### config.mk
export PLATFORM = asap7
export DESIGN_NAME = wave_capture_flat
export DESIGN_NICKNAME = d
export VERILOG_FILES = /design/src/rtl/wave_capture_if.sv /design/src/rtl/wave_capture.sv /design/src/flat_wrapper.sv
export SDC_FILE = /design/constraint.sdc
export NUM_CORES = 1
export LEC_CHECK = 0
export BUFFER_PORTS_ARGS = -buffer_cell BUFx4_ASAP7_75t_R
export CORE_MARGIN = 2
export CORE_UTILIZATION = 35
export CORNER = BC
export CTS_CLUSTER_SIZE = 25
export DETAILED_ROUTE_END_ITERATION = 7
export GPL_TIMING_DRIVEN = 0
export RECOVER_POWER = 100
export SLEW_MARGIN = 20
export SYNTH_ARGS = -nofsm -noshare
export SYNTH_HDL_FRONTEND = slang
export SYNTH_SLANG_ARGS = --single-unit
### constraint.sdc
# times in ps, capacitances in fF
create_clock -name clk -period 220 [get_ports clk]
set_input_delay 22 -clock clk [delete_from_list [all_inputs] [get_ports clk]]
set_output_delay 22 -clock clk [all_outputs]
set_load 1 [all_outputs]
### src/rtl/wave_capture_if.sv
// Sample-stream input and RAM write-port bundle for the wave capture writer.
// master = the capture block, slave = the codec/display/RAM side.
interface wave_capture_if #(
  parameter int SAMPLE_W   = 16,
  parameter int DEPTH_LOG2 = 8
);
  logic                       new_sample_ready;
  logic signed [SAMPLE_W-1:0] new_sample_in;
  logic                       wave_display_idle;
  logic [DEPTH_LOG2:0]        write_address;
  logic                       write_enable;
  logic [7:0]                 write_sample;
  logic                       read_index;

  modport master (
    input  new_sample_ready, new_sample_in, wave_display_idle,
    output write_address, write_enable, write_sample, read_index
  );

  modport slave (
    output new_sample_ready, new_sample_in, wave_display_idle,
    input  write_address, write_enable, write_sample, read_index
  );
endinterface

### src/rtl/wave_capture.sv
// Double-buffered wave capture writer: triggers on a positive zero crossing,
// fills the back half of the sample RAM, then flips halves on display idle.
module wave_capture #(
  parameter int SAMPLE_W   = 16,
  parameter int DEPTH_LOG2 = 8
) (
  input  logic           clk,
  input  logic           reset,
  wave_capture_if.master bus
);
  typedef enum logic [1:0] {S_ARMED, S_ACTIVE, S_WAIT} state_t;

  state_t                state, state_n;
  logic [DEPTH_LOG2-1:0] count, count_n;
  logic [SAMPLE_W-1:0]   prev_sample;
  logic                  idle_d;
  logic                  read_index, read_index_n;
  logic                  write_enable, write_enable_n;
  logic [DEPTH_LOG2:0]   write_address, write_address_n;
  logic [7:0]            write_sample, write_sample_n;
  logic                  idle_rise, crossing, strobe;
  logic [7:0]            conv;

  assign strobe    = bus.new_sample_ready;
  assign idle_rise = bus.wave_display_idle & ~idle_d;
  assign crossing  = prev_sample[SAMPLE_W-1] & ~bus.new_sample_in[SAMPLE_W-1];
  // Signed to offset-binary: keep the top byte, flip its sign bit.
  assign conv      = {~bus.new_sample_in[SAMPLE_W-1], bus.new_sample_in[SAMPLE_W-2 -: 7]};

  always_ff @(posedge clk or negedge reset) begin
    if (!reset) begin
      state         <= S_ARMED;
      count         <= '0;
      prev_sample   <= '0;
      idle_d        <= 1'b0;
      read_index    <= 1'b0;
      write_enable  <= 1'b0;
      write_address <= '0;
      write_sample  <= '0;
    end else begin
      state         <= state_n;
      count         <= count_n;
      idle_d        <= bus.wave_display_idle;
      read_index    <= read_index_n;
      write_enable  <= write_enable_n;
      write_address <= write_address_n;
      write_sample  <= write_sample_n;
      if (strobe) prev_sample <= bus.new_sample_in;
    end
  end

  always_comb begin
    state_n         = state;
    count_n         = count;
    read_index_n    = read_index;
    write_enable_n  = 1'b0;
    write_address_n = write_address;
    write_sample_n  = write_sample;
    case (state)
      S_ARMED: begin
        // count is always 0 here: reset value, or wrapped by the last write
        if (strobe && crossing) begin
          write_enable_n  = 1'b1;
          write_address_n = {~read_index, {DEPTH_LOG2{1'b0}}};
          write_sample_n  = conv;
          count_n         = DEPTH_LOG2'(1);
          state_n         = S_ACTIVE;
        end
      end
      S_ACTIVE: begin
        if (strobe) begin
          write_enable_n  = 1'b1;
          write_address_n = {~read_index, count};
          write_sample_n  = conv;
          count_n         = count + 1'b1;
          if (count == {DEPTH_LOG2{1'b1}}) state_n = S_WAIT;
        end
      end
      S_WAIT: begin
        // Rises seen while armed or capturing are dropped; only a fresh one flips.
        if (idle_rise) begin
          read_index_n = ~read_index;
          state_n      = S_ARMED;
        end
      end
      default: state_n = S_ARMED;
    endcase
  end

  assign bus.write_enable  = write_enable;
  assign bus.write_address = write_address;
  assign bus.write_sample  = write_sample;
  assign bus.read_index    = read_index;
endmodule
### src/flat_wrapper.sv
// flat-port wrapper written by rule: the top's interface ports become plain ports
module wave_capture_flat 
#(
  parameter int SAMPLE_W   = 16,
  parameter int DEPTH_LOG2 = 8
)
  (clk, reset, bus_new_sample_ready, bus_new_sample_in, bus_wave_display_idle, bus_write_address, bus_write_enable, bus_write_sample, bus_read_index);
  wave_capture_if #(.SAMPLE_W(SAMPLE_W), .DEPTH_LOG2(DEPTH_LOG2)) bus_i ();
  input  logic clk;
  input  logic reset;
  input wire logic [$bits(bus_i.new_sample_ready)-1:0] bus_new_sample_ready;
  input wire logic [$bits(bus_i.new_sample_in)-1:0] bus_new_sample_in;
  input wire logic [$bits(bus_i.wave_display_idle)-1:0] bus_wave_display_idle;
  output wire logic [$bits(bus_i.write_address)-1:0] bus_write_address;
  output wire logic [$bits(bus_i.write_enable)-1:0] bus_write_enable;
  output wire logic [$bits(bus_i.write_sample)-1:0] bus_write_sample;
  output wire logic [$bits(bus_i.read_index)-1:0] bus_read_index;
  assign bus_i.new_sample_ready = bus_new_sample_ready;
  assign bus_i.new_sample_in = bus_new_sample_in;
  assign bus_i.wave_display_idle = bus_wave_display_idle;
  assign bus_write_address = bus_i.write_address;
  assign bus_write_enable = bus_i.write_enable;
  assign bus_write_sample = bus_i.write_sample;
  assign bus_read_index = bus_i.read_index;
  wave_capture #(.SAMPLE_W(SAMPLE_W), .DEPTH_LOG2(DEPTH_LOG2)) u_core (.clk(clk), .reset(reset), .bus(bus_i));
endmodule
# Word-level counts from Yosys, hierarchy flattened

Cells that the tools add are included.

Bits in writable memories: 0
Register bits after elaboration: 46
Output and inout port bits: 19
Bits in read-only memories: 0
Latch bits: 0
Memories: 0

Equality and inequality tests: 7
Add/subtract/negate cells: 1
$lt $le $gt $ge: 0
Mux-type cells: 17
Reductions and logical operators: 6
Shift operators: 0
Bitwise gates (word level): 5
$mul: 0
Divide/modulo/power cells: 0

Operator list:

| cell                | count |
|---|---|
| $mux 8              | 4 |
| $pmux 8 s2          | 2 |
| $mux 9              | 2 |
| $pmux 9 s2          | 1 |
| $add 8x1->8 const B | 1 |
| $eq 8x8->1 const B  | 1 |
| $mux 2              | 4 |
| $ne 2x1->1 const B  | 3 |
| $pmux 2 s3          | 1 |
| $reduce_and 4->1    | 1 |
| $not 1->1           | 3 |
| $reduce_and 3->1    | 1 |
| $and 1x1->1         | 2 |
| $eq 2x1->1 const B  | 1 |
| $eq 2x2->1 const B  | 1 |
| $logic_not 2->1     | 1 |
| $mux 1              | 2 |
| $ne 2x2->1 const B  | 1 |
| $pmux 1 s2          | 1 |
| $reduce_and 2->1    | 1 |
| $reduce_bool 2->1   | 1 |
| $logic_and 1x1->1   | 1 |

# Longest topological paths before layout

Gate-level depths: netlist of the first run.

Depth after elaboration: 5
Depth in mapped cells: 6

# Least setup slack after synthesis of the first run

Ideal clock, no wire load.

Path type: register to register
Start point: register u_core.count[1]
End point: register u_core.state[1]
Path buffers: 0
Setup time: 14.9 ps
Arrival time: 155.4 ps
Cell stages (with the launch flop): 5
Clock period less this slack: 170.3 ps
Setup slack: 49.7 ps
Path through: DFFASRHQNx1 -> OR3x1 -> OR4x2 -> OR4x2 -> NAND2x1

Cells in the longest elaborated chain, start to end: 3

Ends and longest elaborated chain:

| item                              | RTL line           | RTL |
|---|---|---|
| from (decl)                       | wave_capture.sv:14 | `logic [DEPTH_LOG2-1:0] count, count_n;` |
| from (signal assigned)            | wave_capture.sv:42 | `count <= count_n;` |
| $eq 8x8->1                        | wave_capture.sv:76 | `if (count == {DEPTH_LOG2{1'b1}}) state_n = S_WAIT;` |
| $ne 2x1->1 (no source line)       | -                  |  |
| $reduce_and 4->1 (no source line) | -                  |  |
| to (signal assigned)              | wave_capture.sv:41 | `state <= state_n;` |
| to (decl)                         | wave_capture.sv:13 | `state_t state, state_n;` |

Every way passes these cells.
A chain may end at the register's enable or synchronous reset.

# Worst setup path after layout of the first run

Start point: register u_core.state[0]
End point: register u_core.count[7]

Cells in the longest elaborated chain, start to end: 3
Elaborated cells on any way between the ends: 7
Classes of those cells: eq/ne (3); mux (1); reduce/logical (3)

Ends and longest elaborated chain:

| item                                                | RTL line           | RTL |
|---|---|---|
| $eq 2x1->1 or $logic_not 2->1 (tied branches)       | wave_capture.sv:59 | `case (state)` |
| $ne 2x2->1 (no source line) (tied with other cells) | -                  |  |
| $reduce_and 3->1 (no source line)                   | -                  |  |

Parallel ways exist; a longest one is shown, timed or not.

==> results.py, run 1 <==
metrics = {
    "sta": {
        "slew-limit-headroom_pct": 65.9,
        "timing_hold_violations_final": 0,
        "finalSetupViolCount": 0,
        "rsz0062_at_grt": "no",
        "max_clock_freq_mhz": 5190,
        "min_period_ps": 193,
        "final-max-slew-violation-count": 0,
        "final_min_period_over_clock_period_pct": 87.6,
        "fin_worst_hold_slack_ps": 3.98,
        "tightest_slew_ps": 109,
        "totalNegativeSetupSlack_ps": 0,
        "clock_skew_ps": 3.05,
    },
    "clocking": {
        "cts_buffer_count": 5,
        "clock_tree.root_cell": "BUFx2_ASAP7_75t_R",
        "clk_path_buf_depth": 2,
        "cts-hold-fix-buffers": 3,
        "path_clk_slew_ps": 22,
        "cts_tree": "built",
        "post_cts_resized": 0,
        "htree_levels": 2,
        "worstSkewPairLatency_ps": 37,
        "cts_setup_buffers": 0,
        "cts_num_sinks": 31,
    },
    "setup_path": {
        "cpPeakStageDelay_ps": 47,
        "path_max_fanout": 9,
        "kind_of_start_point_of_the_critical_path": "flop",
        "critical_path.cell_chain": "BUFx2 > INVx1 > OR4x1 > OA211x2 > AO21x1",
        "regToRegSetupSlack_ps": 27,
        "critical_path_arrival_ps": 227,
        "worst_path_max_delay_cell": "OR4x1_ASAP7_75t_R",
        "cp_data_required_time_ps": 254,
        "critical_path_class": "reg -> reg",
        "end_kind": "flop",
    },
    "floorplanning": {
        "die_h_um": 11.6,
        "placement_rows": 27,
        "initial_core_util_pct": 36.9,
        "ioPinCount": 39,
        "die_x_um": 11.6,
        "design.core.area_um2": 55.1,
        "dieArea_um2": 135,
    },
    "yosys": {
        "post-synth-top-area-fraction_pct": 57.8,
        "ys_seq_elements": 31,
        "yosys.area.top_type": "DFFASRHQNx1_ASAP7_75t_R",
        "ys_types": 25,
        "syn-cell-area_um2": 20.3,
        "ys_seq_area_share_pct": 57.8,
        "synth.top_cells.by_area": "DFFASRHQNx1_ASAP7_75t_R, AND3x1_ASAP7_75t_R, AO21x1_ASAP7_75t_R",
        "syn_avg_cell_area_um2": 0.153,
        "ys.warnings.count": 1,
        "synthesized_instance_count": 133,
    },
    "grt": {
        "track_usage_pct": 3.90,
        "global_route_wire_length_before_repair_um": 677,
        "grt_max_degree": 32,
        "via_count_of_the_first_global_routing_pass": 1391,
        "grt.overflow.total": 0,
    },
    "final_layout": {
        "antennaDiodeCount": 0,
        "final.fill_count": 305,
        "combined_area_of_the_multi_input_logic_cells_um2": 6.95,
        "summed_area_of_non_filler_cells_in_the_final_layout_um2": 27.2,
        "synthToLayoutAreaGrowth_pct": 33.6,
        "sequential_cell_area_um2": 11.8,
        "finish.utilization_pct": 49.3,
        "layout.nets": 223,
        "final_layout_size_suffix_gt1_share_pct": 26.5,
    },
    "route": {
        "detailroute.via_count": 1453,
        "detailedRoute.firstIterationViolations": 51,
        "post_drt_via_cell_ratio": 5.63,
        "wire_per_inst_um": 1.59,
        "detail-route-antenna-nets": 0,
        "drt_first_pass_iters": 2,
        "routed_wirelength_um": 411,
        "drc": 0,
    },
    "power": {
        "internal_power_uw": 477,
        "pwr_density_cell_mw_per_mm2": 25700,
        "net-switching-power_uw": 221,
        "power.sequential.fraction_pct": 45.9,
        "p_sw_share_pct": 31.7,
        "power.clock.fraction_pct": 22.6,
        "combPwrFrac_pct": 31.5,
        "standby_leakage_power_nw": 12.1,
        "power.ir.vdd_worst_v": 0.00410,
    },
    "job": {
        "timing.max_cap.violations": 0,
    },
    "run_status": {
        "run_status": "completed",
    },
    "placement": {
        "dpl-instance-area_um2": 26.3,
        "numPortBuffers": 30,
        "hpwlAfterDp_um": 303,
        "gp_congestion": 0.519,
    },
    "worst_hold_path": {
        "timing.hold.worst.class": "in -> reg",
    },
}
[logic make-up (layout without fill, tap and decap cells)]
| family | after synthesis | count (layout) | synth area share (%) |
|---|---|---|---|
| flops | 31 | 31 | 57.8 |
| other cells | 1 | 31 | 0.215 |
| compound gates | 28 | 28 | 14.5 |
| buf+inv | 31 | 72 | 7.67 |
| simple gates | 41 | 41 | 19.1 |
| xor+xnor | 1 | 1 | 0.789 |
[final cells by class]
| type | instances | area share, % |
|---|---|---|
| Timing Repair Buffer | 33 | 12.0 |
| Multi-Input combinational cell | 70 | 25.6 |
| Clock buffer | 7 | 2.84 |
| Buffer | 3 | 0.805 |
| Tie cell | 31 | 4.99 |
| Clock inverter | 1 | 0.268 |
| Inverter | 28 | 4.51 |
| Sequential cell | 31 | 43.2 |
| Tap cell | 54 | 5.79 |
[worst max-delay path: cells and delay by family (launching register included)]
family          cells  cell delay, ps
flops               1              41
simple gates        1              47
compound gates      2              54
buf+inv             2              46
[sequential cells by signal (all words and copies together), names as in the netlist]
register,flops
u_core.bus.write_address,9
u_core.prev_sample,1
u_core.bus.write_sample,8
u_core.bus.write_enable,1
u_core.state,2
u_core.count,8
u_core.bus.read_index,1
u_core.idle_d,1
[path summary, 6_finish.rpt]
path | start | to | cells past startpoint
min in group asynchronous | reset | u_core.bus.read_index | 2
worst min-delay path | bus_new_sample_in[15] | u_core.prev_sample[15] | 2
worst max-delay path | u_core.state[0] | u_core.count[7] | 5
max in group asynchronous | reset | u_core.bus.write_sample[5] | 2
worst min register to register | u_core.bus.write_address[0] | u_core.bus.write_address[0] | 1
worst max register to register | u_core.state[0] | u_core.count[7] | 5
[stage by stage]
| stage | setup WS [ps] | std cells | total power, mW |
|---|---|---|---|
| 2_1_floorplan | 49.7 | 163 | 0.456 |
| 3_3_place_gp | 44.8 | 247 | 0.545 |
| 3_5_place_dp | 43.6 | 247 | 0.548 |
| 4_1_cts | 38.6 | 258 | 0.705 |
| 5_1_grt | 21.0 | 258 | 0.725 |
| 6_report | 27.4 | 258 | 0.697 |
[cells in the mapped netlist, drive strengths merged]
library cell	number
NAND2	7
XNOR2	1
OR5	2
OR4	4
AO21	13
NOR2	3
TIEHI	1
AND2	2
BUF	3
NAND3	1
OR3	7
DFFASRHQN	31
OA21	2
INV	28
AO32	2
OAI21	6
AND3	15
OAI22	3
OA211	2
[cell usage in the layout, fill, tap and decap left out]
cell / synthesis / final
TIEHIx1_ASAP7_75t_R: 1 / 31
OA211x2_ASAP7_75t_R: 2 / 2
OAI21x1_ASAP7_75t_R: 6 / 6
OAI22x1_ASAP7_75t_R: 3 / 3
INVx1_ASAP7_75t_R: 26 / 28
AND3x2_ASAP7_75t_R: 1 / 1
NAND3x1_ASAP7_75t_R: 1 / 1
OR5x1_ASAP7_75t_R: 2 / 2
OR3x4_ASAP7_75t_R: 1 / 1
NAND2x1_ASAP7_75t_R: 7 / 7
NOR2x1_ASAP7_75t_R: 3 / 3
AO21x1_ASAP7_75t_R: 13 / 13
BUFx2_ASAP7_75t_R: 2 / 12
XNOR2x2_ASAP7_75t_R: 1 / 1
OR4x1_ASAP7_75t_R: 1 / 3
OR3x1_ASAP7_75t_R: 6 / 6
INVx3_ASAP7_75t_R: 1 / 1
AND2x2_ASAP7_75t_R: 2 / 2
AND3x1_ASAP7_75t_R: 14 / 14
DFFASRHQNx1_ASAP7_75t_R: 31 / 31
OA21x2_ASAP7_75t_R: 2 / 2
AO32x1_ASAP7_75t_R: 2 / 2
BUFx4_ASAP7_75t_R: 0 / 29
BUFx12_ASAP7_75t_R: 0 / 1
BUFx8_ASAP7_75t_R: 0 / 1
OR4x2_ASAP7_75t_R: 3 / 1
[power groups by stage]
stage	Combinational (mW)	Sequential (mW)	Clock, mW
5_1_grt	0.234	0.324	0.167
4_1_cts	0.224	0.320	0.160
3_5_place_dp	0.221	0.326	0
6_report	0.220	0.320	0.158
3_3_place_gp	0.220	0.325	0
2_1_floorplan	0.136	0.319	0
[layer usage]
metal / global-route usage (%) / share of wire, % / wire length [um]
M2: 8.58 / 39 / 160
M3: 7.22 / 49 / 200
M4: 1.91 / 7.5 / 31
M5: 1.42 / 4.4 / 18
M6: 0 / 0 / 0
M7: 0 / 0 / 0
No activity file was read; power rests on OpenSTA's default activity.
==> run 2: changes to the inputs <==
--- a/config.mk
+++ b/config.mk
@@ -12,6 +12,7 @@
 export CTS_CLUSTER_SIZE = 25
 export DETAILED_ROUTE_END_ITERATION = 7
 export GPL_TIMING_DRIVEN = 0
+export HOLD_SLACK_MARGIN = 5.0
 export RECOVER_POWER = 100
 export SLEW_MARGIN = 20
 export SYNTH_ARGS = -nofsm -noshare
==> results.py, run 2 (synthesis results as in run 1) <==
metrics = {
    "clocking": {
        "cts_buffer_count": 5,
        "path_clk_slew_ps": 22,
        "clock_tree.root_cell": "BUFx2_ASAP7_75t_R",
        "cts_tree": "built",
        "clk_path_buf_depth": 2,
        "htree_levels": 2,
        "cts_num_sinks": 31,
        "worstSkewPairLatency_ps": 37,
    },
    "power": {
        "internal_power_uw": 478,
        "p_sw_share_pct": 31.6,
        "power.sequential.fraction_pct": 45.8,
        "power.clock.fraction_pct": 22.5,
        "power.ir.vdd_worst_v": 0.00410,
        "standby_leakage_power_nw": 12.3,
        "pwr_density_cell_mw_per_mm2": 25400,
        "net-switching-power_uw": 221,
        "combPwrFrac_pct": 31.7,
        "p_total_uw": 699,
    },
    "final_layout": {
        "combined_area_of_the_multi_input_logic_cells_um2": 6.95,
        "summed_area_of_non_filler_cells_in_the_final_layout_um2": 27.5,
        "synthToLayoutAreaGrowth_pct": 35.1,
        "layout.nets": 227,
        "sequential_cell_area_um2": 11.8,
        "finish.utilization_pct": 49.8,
        "biggest_registers_after_layout": "u_core.bus.write_address: 9 flops, u_core.bus.write_sample: 8 flops, u_core.count: 8 flops",
        "largest_reg_flops": 9,
        "layout.cells.most_common_list": "DFFASRHQNx1_ASAP7_75t_R, TIEHIx1_ASAP7_75t_R, BUFx4_ASAP7_75t_R",
        "antennaDiodeCount": 0,
        "regMostFlops": "u_core.bus.write_address",
        "final_layout_size_suffix_gt1_share_pct": 27.9,
        "final.fill_count": 305,
    },
    "route": {
        "post_drt_via_cell_ratio": 5.48,
        "routed_wirelength_um": 415,
        "drt_first_pass_iters": 2,
        "m3WireLength_um": 202,
        "highest_layer": "M5",
        "drc": 0,
        "wire_per_inst_um": 1.58,
        "detailroute.via_count": 1437,
        "detailedRoute.firstIterationViolations": 71,
        "detail-route-antenna-nets": 0,
        "route.m4.wl_um": 29,
        "wire_length_on_m2_um": 164,
    },
    "sta": {
        "min_period_ps": 193,
        "slew-limit-headroom_pct": 68.6,
        "final-max-slew-violation-count": 0,
        "final_min_period_over_clock_period_pct": 87.5,
        "setup_ws_ps": 27.4,
        "totalNegativeSetupSlack_ps": 0,
        "clock_skew_ps": 2.90,
        "timing_hold_violations_final": 0,
        "finalSetupViolCount": 0,
        "max_clock_freq_mhz": 5190,
        "tightest_slew_ps": 101,
        "rsz0062_at_grt": "no",
    },
    "worst_hold_path": {
        "timing.hold.worst.class": "in -> reg",
        "holdPathStages": 3,
    },
    "placement": {
        "numPortBuffers": 30,
        "dpl-instance-area_um2": 26.3,
        "gp_congestion": 0.519,
        "place_worst_setup_slack_ps": 43.6,
        "hpwlAfterDp_um": 303,
    },
    "floorplanning": {
        "design.core.area_um2": 55.1,
        "die_x_um": 11.6,
        "placement_rows": 27,
        "initial_core_util_pct": 36.9,
        "die_h_um": 11.6,
        "ioPinCount": 39,
        "dieArea_um2": 135,
    },
    "run_status": {
        "run_status": "completed",
    },
    "setup_path": {
        "worst_path_max_delay_cell": "OR4x1_ASAP7_75t_R",
        "kind_of_start_point_of_the_critical_path": "flop",
        "cpPeakStageDelay_ps": 47,
        "critical_path_arrival_ps": 227,
        "path_max_fanout": 9,
        "timing.reg2reg.worst_path_depth": 5,
        "cp_data_required_time_ps": 254,
        "critical_path.cell_chain": "BUFx2 > INVx1 > OR4x1 > OA211x2 > AO21x1",
        "end_kind": "flop",
        "critical_path_class": "reg -> reg",
    },
    "grt": {
        "track_usage_pct": 3.96,
        "grt.overflow.total": 0,
        "via_count_of_the_first_global_routing_pass": 1411,
        "grt_max_degree": 31,
        "global_route_wire_length_before_repair_um": 685,
    },
    "job": {
        "timing.max_cap.violations": 0,
    },
}
run 2: what timing repair did:
item / CTS / global route
resized for setup: 0 / 0
hold buffers: 7 / 0
endpoints found under the hold margin: 34 / 0
setup buffers: 0 / 0
run 2: worst paths after layout:
kind / endpoint / slack (ps) / from
worst max-delay path: u_core.count[7] / 27 / u_core.state[0]
worst min-delay path: u_core.bus.write_sample[1] / 9 / bus_new_sample_in[9]
worst max register to register: u_core.count[7] / 27 / u_core.state[0]
worst min register to register: u_core.bus.write_address[0] / 38 / u_core.bus.write_address[0]
max in group asynchronous: u_core.bus.write_sample[7] / 150 / reset
min in group asynchronous: u_core.idle_d / 20 / reset
run 2: stage by stage:
| stage | cells | hold WS [ps] |
|---|---|---|
| floorplan | 163 | 5.10 |
| global placement | 247 | 28.9 |
| detailed placement | 247 | 29.0 |
| CTS | 262 | 8.44 |
| global route | 262 | 6.78 |
| finish | 262 | 9.49 |
run 2: power groups by stage:
stage / Clock, mW / Sequential [mW] / Combinational (mW)
floorplan: 0 / 0.319 / 0.136
global placement: 0 / 0.325 / 0.220
detailed placement: 0 / 0.326 / 0.221
CTS: 0.160 / 0.320 / 0.226
global route: 0.167 / 0.324 / 0.236
finish: 0.158 / 0.320 / 0.222
run 2: final cells by class:
type                            count  area share [%]
Sequential cell                    31            42.8
Multi-Input combinational cell     70            25.3
Timing Repair Buffer               37            12.9
Tap cell                           54            5.73
Tie cell                           31            4.94
Inverter                           28            4.46
Clock buffer                        7            2.81
Buffer                              3           0.796
Clock inverter                      1           0.265
run 2: critical path: cells and delay by family (launching register included):
family / cells / cell delay [ps]
and+or+nand+nor: 1 / 47
buffers and inverters: 2 / 46
DFF: 1 / 41
AOI/OAI and AO/OA: 2 / 54
run 2: layer usage:
layer / vias up / global-route usage, %
M5: 0 / 1.42
M1: 557 / -
M4: 21 / 1.91
M7: - / 0
M6: 0 / 0
M3: 68 / 7.43
M2: 791 / 8.63
==> run 3: changes to the inputs <==
--- a/config.mk
+++ b/config.mk
@@ -6,7 +6,8 @@
 export NUM_CORES = 1
 export LEC_CHECK = 0
 export BUFFER_PORTS_ARGS = -buffer_cell BUFx4_ASAP7_75t_R
-export CORE_MARGIN = 2
+export CORE_ASPECT_RATIO = 0.8
+export CORE_MARGIN = 1.2
 export CORE_UTILIZATION = 35
 export CORNER = BC
 export CTS_CLUSTER_SIZE = 25
==> results.py, run 3 (synthesis results as in run 1) <==
metrics = {
    "run_status": {
        "run_status": "completed",
    },
    "final_layout": {
        "synthToLayoutAreaGrowth_pct": 33.5,
        "combined_area_of_the_multi_input_logic_cells_um2": 6.95,
        "finish.cell_count_without_fillers": 254,
        "biggest_registers_after_layout": "u_core.bus.write_address: 9 flops, u_core.bus.write_sample: 8 flops, u_core.count: 8 flops",
        "sequential_cell_area_um2": 11.8,
        "layout.cells.most_common_list": "DFFASRHQNx1_ASAP7_75t_R, TIEHIx1_ASAP7_75t_R, BUFx4_ASAP7_75t_R",
        "antennaDiodeCount": 0,
        "regMostFlops": "u_core.bus.write_address",
        "final.fill_count": 310,
        "layout.nets": 226,
        "largest_reg_flops": 9,
        "final_layout_size_suffix_gt1_share_pct": 27.2,
    },
    "placement": {
        "dp.cells": 241,
        "hpwlAfterDp_um": 290,
        "gp_congestion": 0.508,
        "place_worst_setup_slack_ps": 43.4,
        "numPortBuffers": 30,
    },
    "clocking": {
        "worstSkewPairLatency_ps": 37,
        "clock_tree.root_cell": "BUFx2_ASAP7_75t_R",
        "cts_setup_buffers": 0,
        "cts_tree": "built",
        "path_clk_slew_ps": 20,
        "cts_num_sinks": 31,
        "htree_levels": 2,
        "clk_path_buf_depth": 2,
        "cts_buffer_count": 5,
    },
    "sta": {
        "totalNegativeSetupSlack_ps": 0,
        "timing_hold_violations_final": 0,
        "tightest_slew_ps": 101,
        "finalSetupViolCount": 0,
        "rsz0062_at_grt": "no",
        "final_min_period_over_clock_period_pct": 88.5,
        "slew-limit-headroom_pct": 68.3,
        "setup_ws_ps": 25.2,
        "max_clock_freq_mhz": 5130,
        "clock_skew_ps": 3.44,
        "min_period_ps": 195,
        "final-max-slew-violation-count": 0,
    },
    "power": {
        "power.clock.fraction_pct": 21.8,
        "net-switching-power_uw": 214,
        "pwr_density_cell_mw_per_mm2": 25400,
        "internal_power_uw": 475,
        "p_sw_share_pct": 31.1,
        "standby_leakage_power_nw": 12.2,
        "power.ir.vdd_worst_v": 0.00473,
        "combPwrFrac_pct": 31.8,
        "p_total_uw": 690,
        "power.sequential.fraction_pct": 46.3,
    },
    "grt": {
        "track_usage_pct": 4.93,
        "via_count_of_the_first_global_routing_pass": 1352,
        "global_route_wire_length_before_repair_um": 641,
        "grt_max_degree": 32,
        "grt.overflow.total": 0,
    },
    "setup_path": {
        "cp_data_required_time_ps": 252,
        "timing.reg2reg.worst_path_depth": 5,
        "worstReg2RegStart": "u_core.state[0]",
        "end_kind": "flop",
        "critical_path_arrival_ps": 227,
        "worst_r2r_dst": "u_core.count[7]",
        "critical_path.startpoint": "u_core.state[0]",
        "critical_path_class": "reg -> reg",
        "kind_of_start_point_of_the_critical_path": "flop",
        "regToRegSetupSlack_ps": 25,
        "worstSetupEndpoint": "u_core.count[7]",
        "path_max_fanout": 9,
    },
    "route": {
        "detailroute.via_count": 1434,
        "wire_per_inst_um": 1.52,
        "detailedRoute.firstIterationViolations": 66,
        "drc": 0,
        "post_drt_via_cell_ratio": 5.65,
        "routed_wirelength_um": 386,
        "m3WireLength_um": 178,
        "wire_length_on_m2_um": 162,
        "drt_first_pass_iters": 3,
        "route.m4.wl_um": 22,
        "detail-route-antenna-nets": 0,
    },
    "worst_hold_path": {
        "timing.hold.worst.class": "in -> reg",
    },
    "floorplanning": {
        "die_x_um": 10.9,
        "ioPinCount": 39,
        "placement_rows": 24,
        "design.core.area_um2": 54.9,
        "die_h_um": 9.22,
        "dieArea_um2": 101,
        "initial_core_util_pct": 37.0,
    },
    "job": {
        "timing.max_cap.violations": 0,
    },
}
-- run 3: changes by cell type in the layout (fill, tap and decap cells not counted), sizes merged --
cell  before  now
INV       29   28
BUF       47   46
-- run 3: critical path: stages, from the launching register on --
cell                     delay, ps
DFFASRHQNx1_ASAP7_75t_R         41
BUFx2_ASAP7_75t_R               24
INVx1_ASAP7_75t_R               23
OR4x1_ASAP7_75t_R               47
OA211x2_ASAP7_75t_R             38
AO21x1_ASAP7_75t_R              17
-- run 3: worst min path at each step --
| stage | cells after the start | end | startpoint | slack (ps) |
|---|---|---|---|---|
| 6_report | 3 | u_core.bus.write_sample[5] | bus_new_sample_in[13] | 10 |
| 3_3_place_gp | 1 | u_core.idle_d | bus_wave_display_idle | 29 |
| 4_1_cts | 2 | u_core.bus.write_address[2] | reset | 6 |
| 3_5_place_dp | 1 | u_core.idle_d | bus_wave_display_idle | 29 |
| 5_1_grt | 3 | u_core.bus.write_sample[5] | bus_new_sample_in[13] | 7 |
| 2_1_floorplan | 0 | u_core.bus.read_index | reset | 5 |
-- run 3: power by group through the flow --
stage	Clock (mW)	Combinational [mW]	Sequential [mW]
after floorplan	0	0.136	0.319
after global placement	0	0.218	0.324
after detailed placement	0	0.220	0.326
after CTS	0.153	0.223	0.320
after global routing	0.161	0.232	0.324
final	0.151	0.220	0.320
-- run 3: timing repair --
item	in CTS	in global routing
endpoints found under the hold margin	33	8
hold buffers	5	1
resized for setup	0	0
-- run 3: cell type report --
| type | instances | area share, % |
|---|---|---|
| flip-flops and latches | 31 | 43.3 |
| plain buffers | 3 | 0.806 |
| well taps | 48 | 5.16 |
| inverters | 28 | 4.51 |
| multi-input cells | 70 | 25.6 |
| clock buffers | 7 | 2.85 |
| repair buffers | 36 | 12.8 |
| tie cells | 31 | 4.99 |
-- run 3: metrics by stage --
step           area (um2)  hold WS [ps]  utilization [%]
2_1_floorplan        21.7          5.10                -
3_3_place_gp         26.1          28.8             47.5
3_5_place_dp         26.1          28.9             47.5
4_1_cts              27.3          5.52             49.6
5_1_grt              27.1          6.72             49.4
6_report             27.1          9.96             49.4
-- run 3: per-layer routing --
layer  share of wire, %  track usage [%]  vias up
M1                    -                -      554
M2                   42             10.7      786
M3                   46             8.96       65
M4                  5.7             2.04       29
M5                  5.7             2.58        0
M6                    0                0        0
M7                    0                0        -
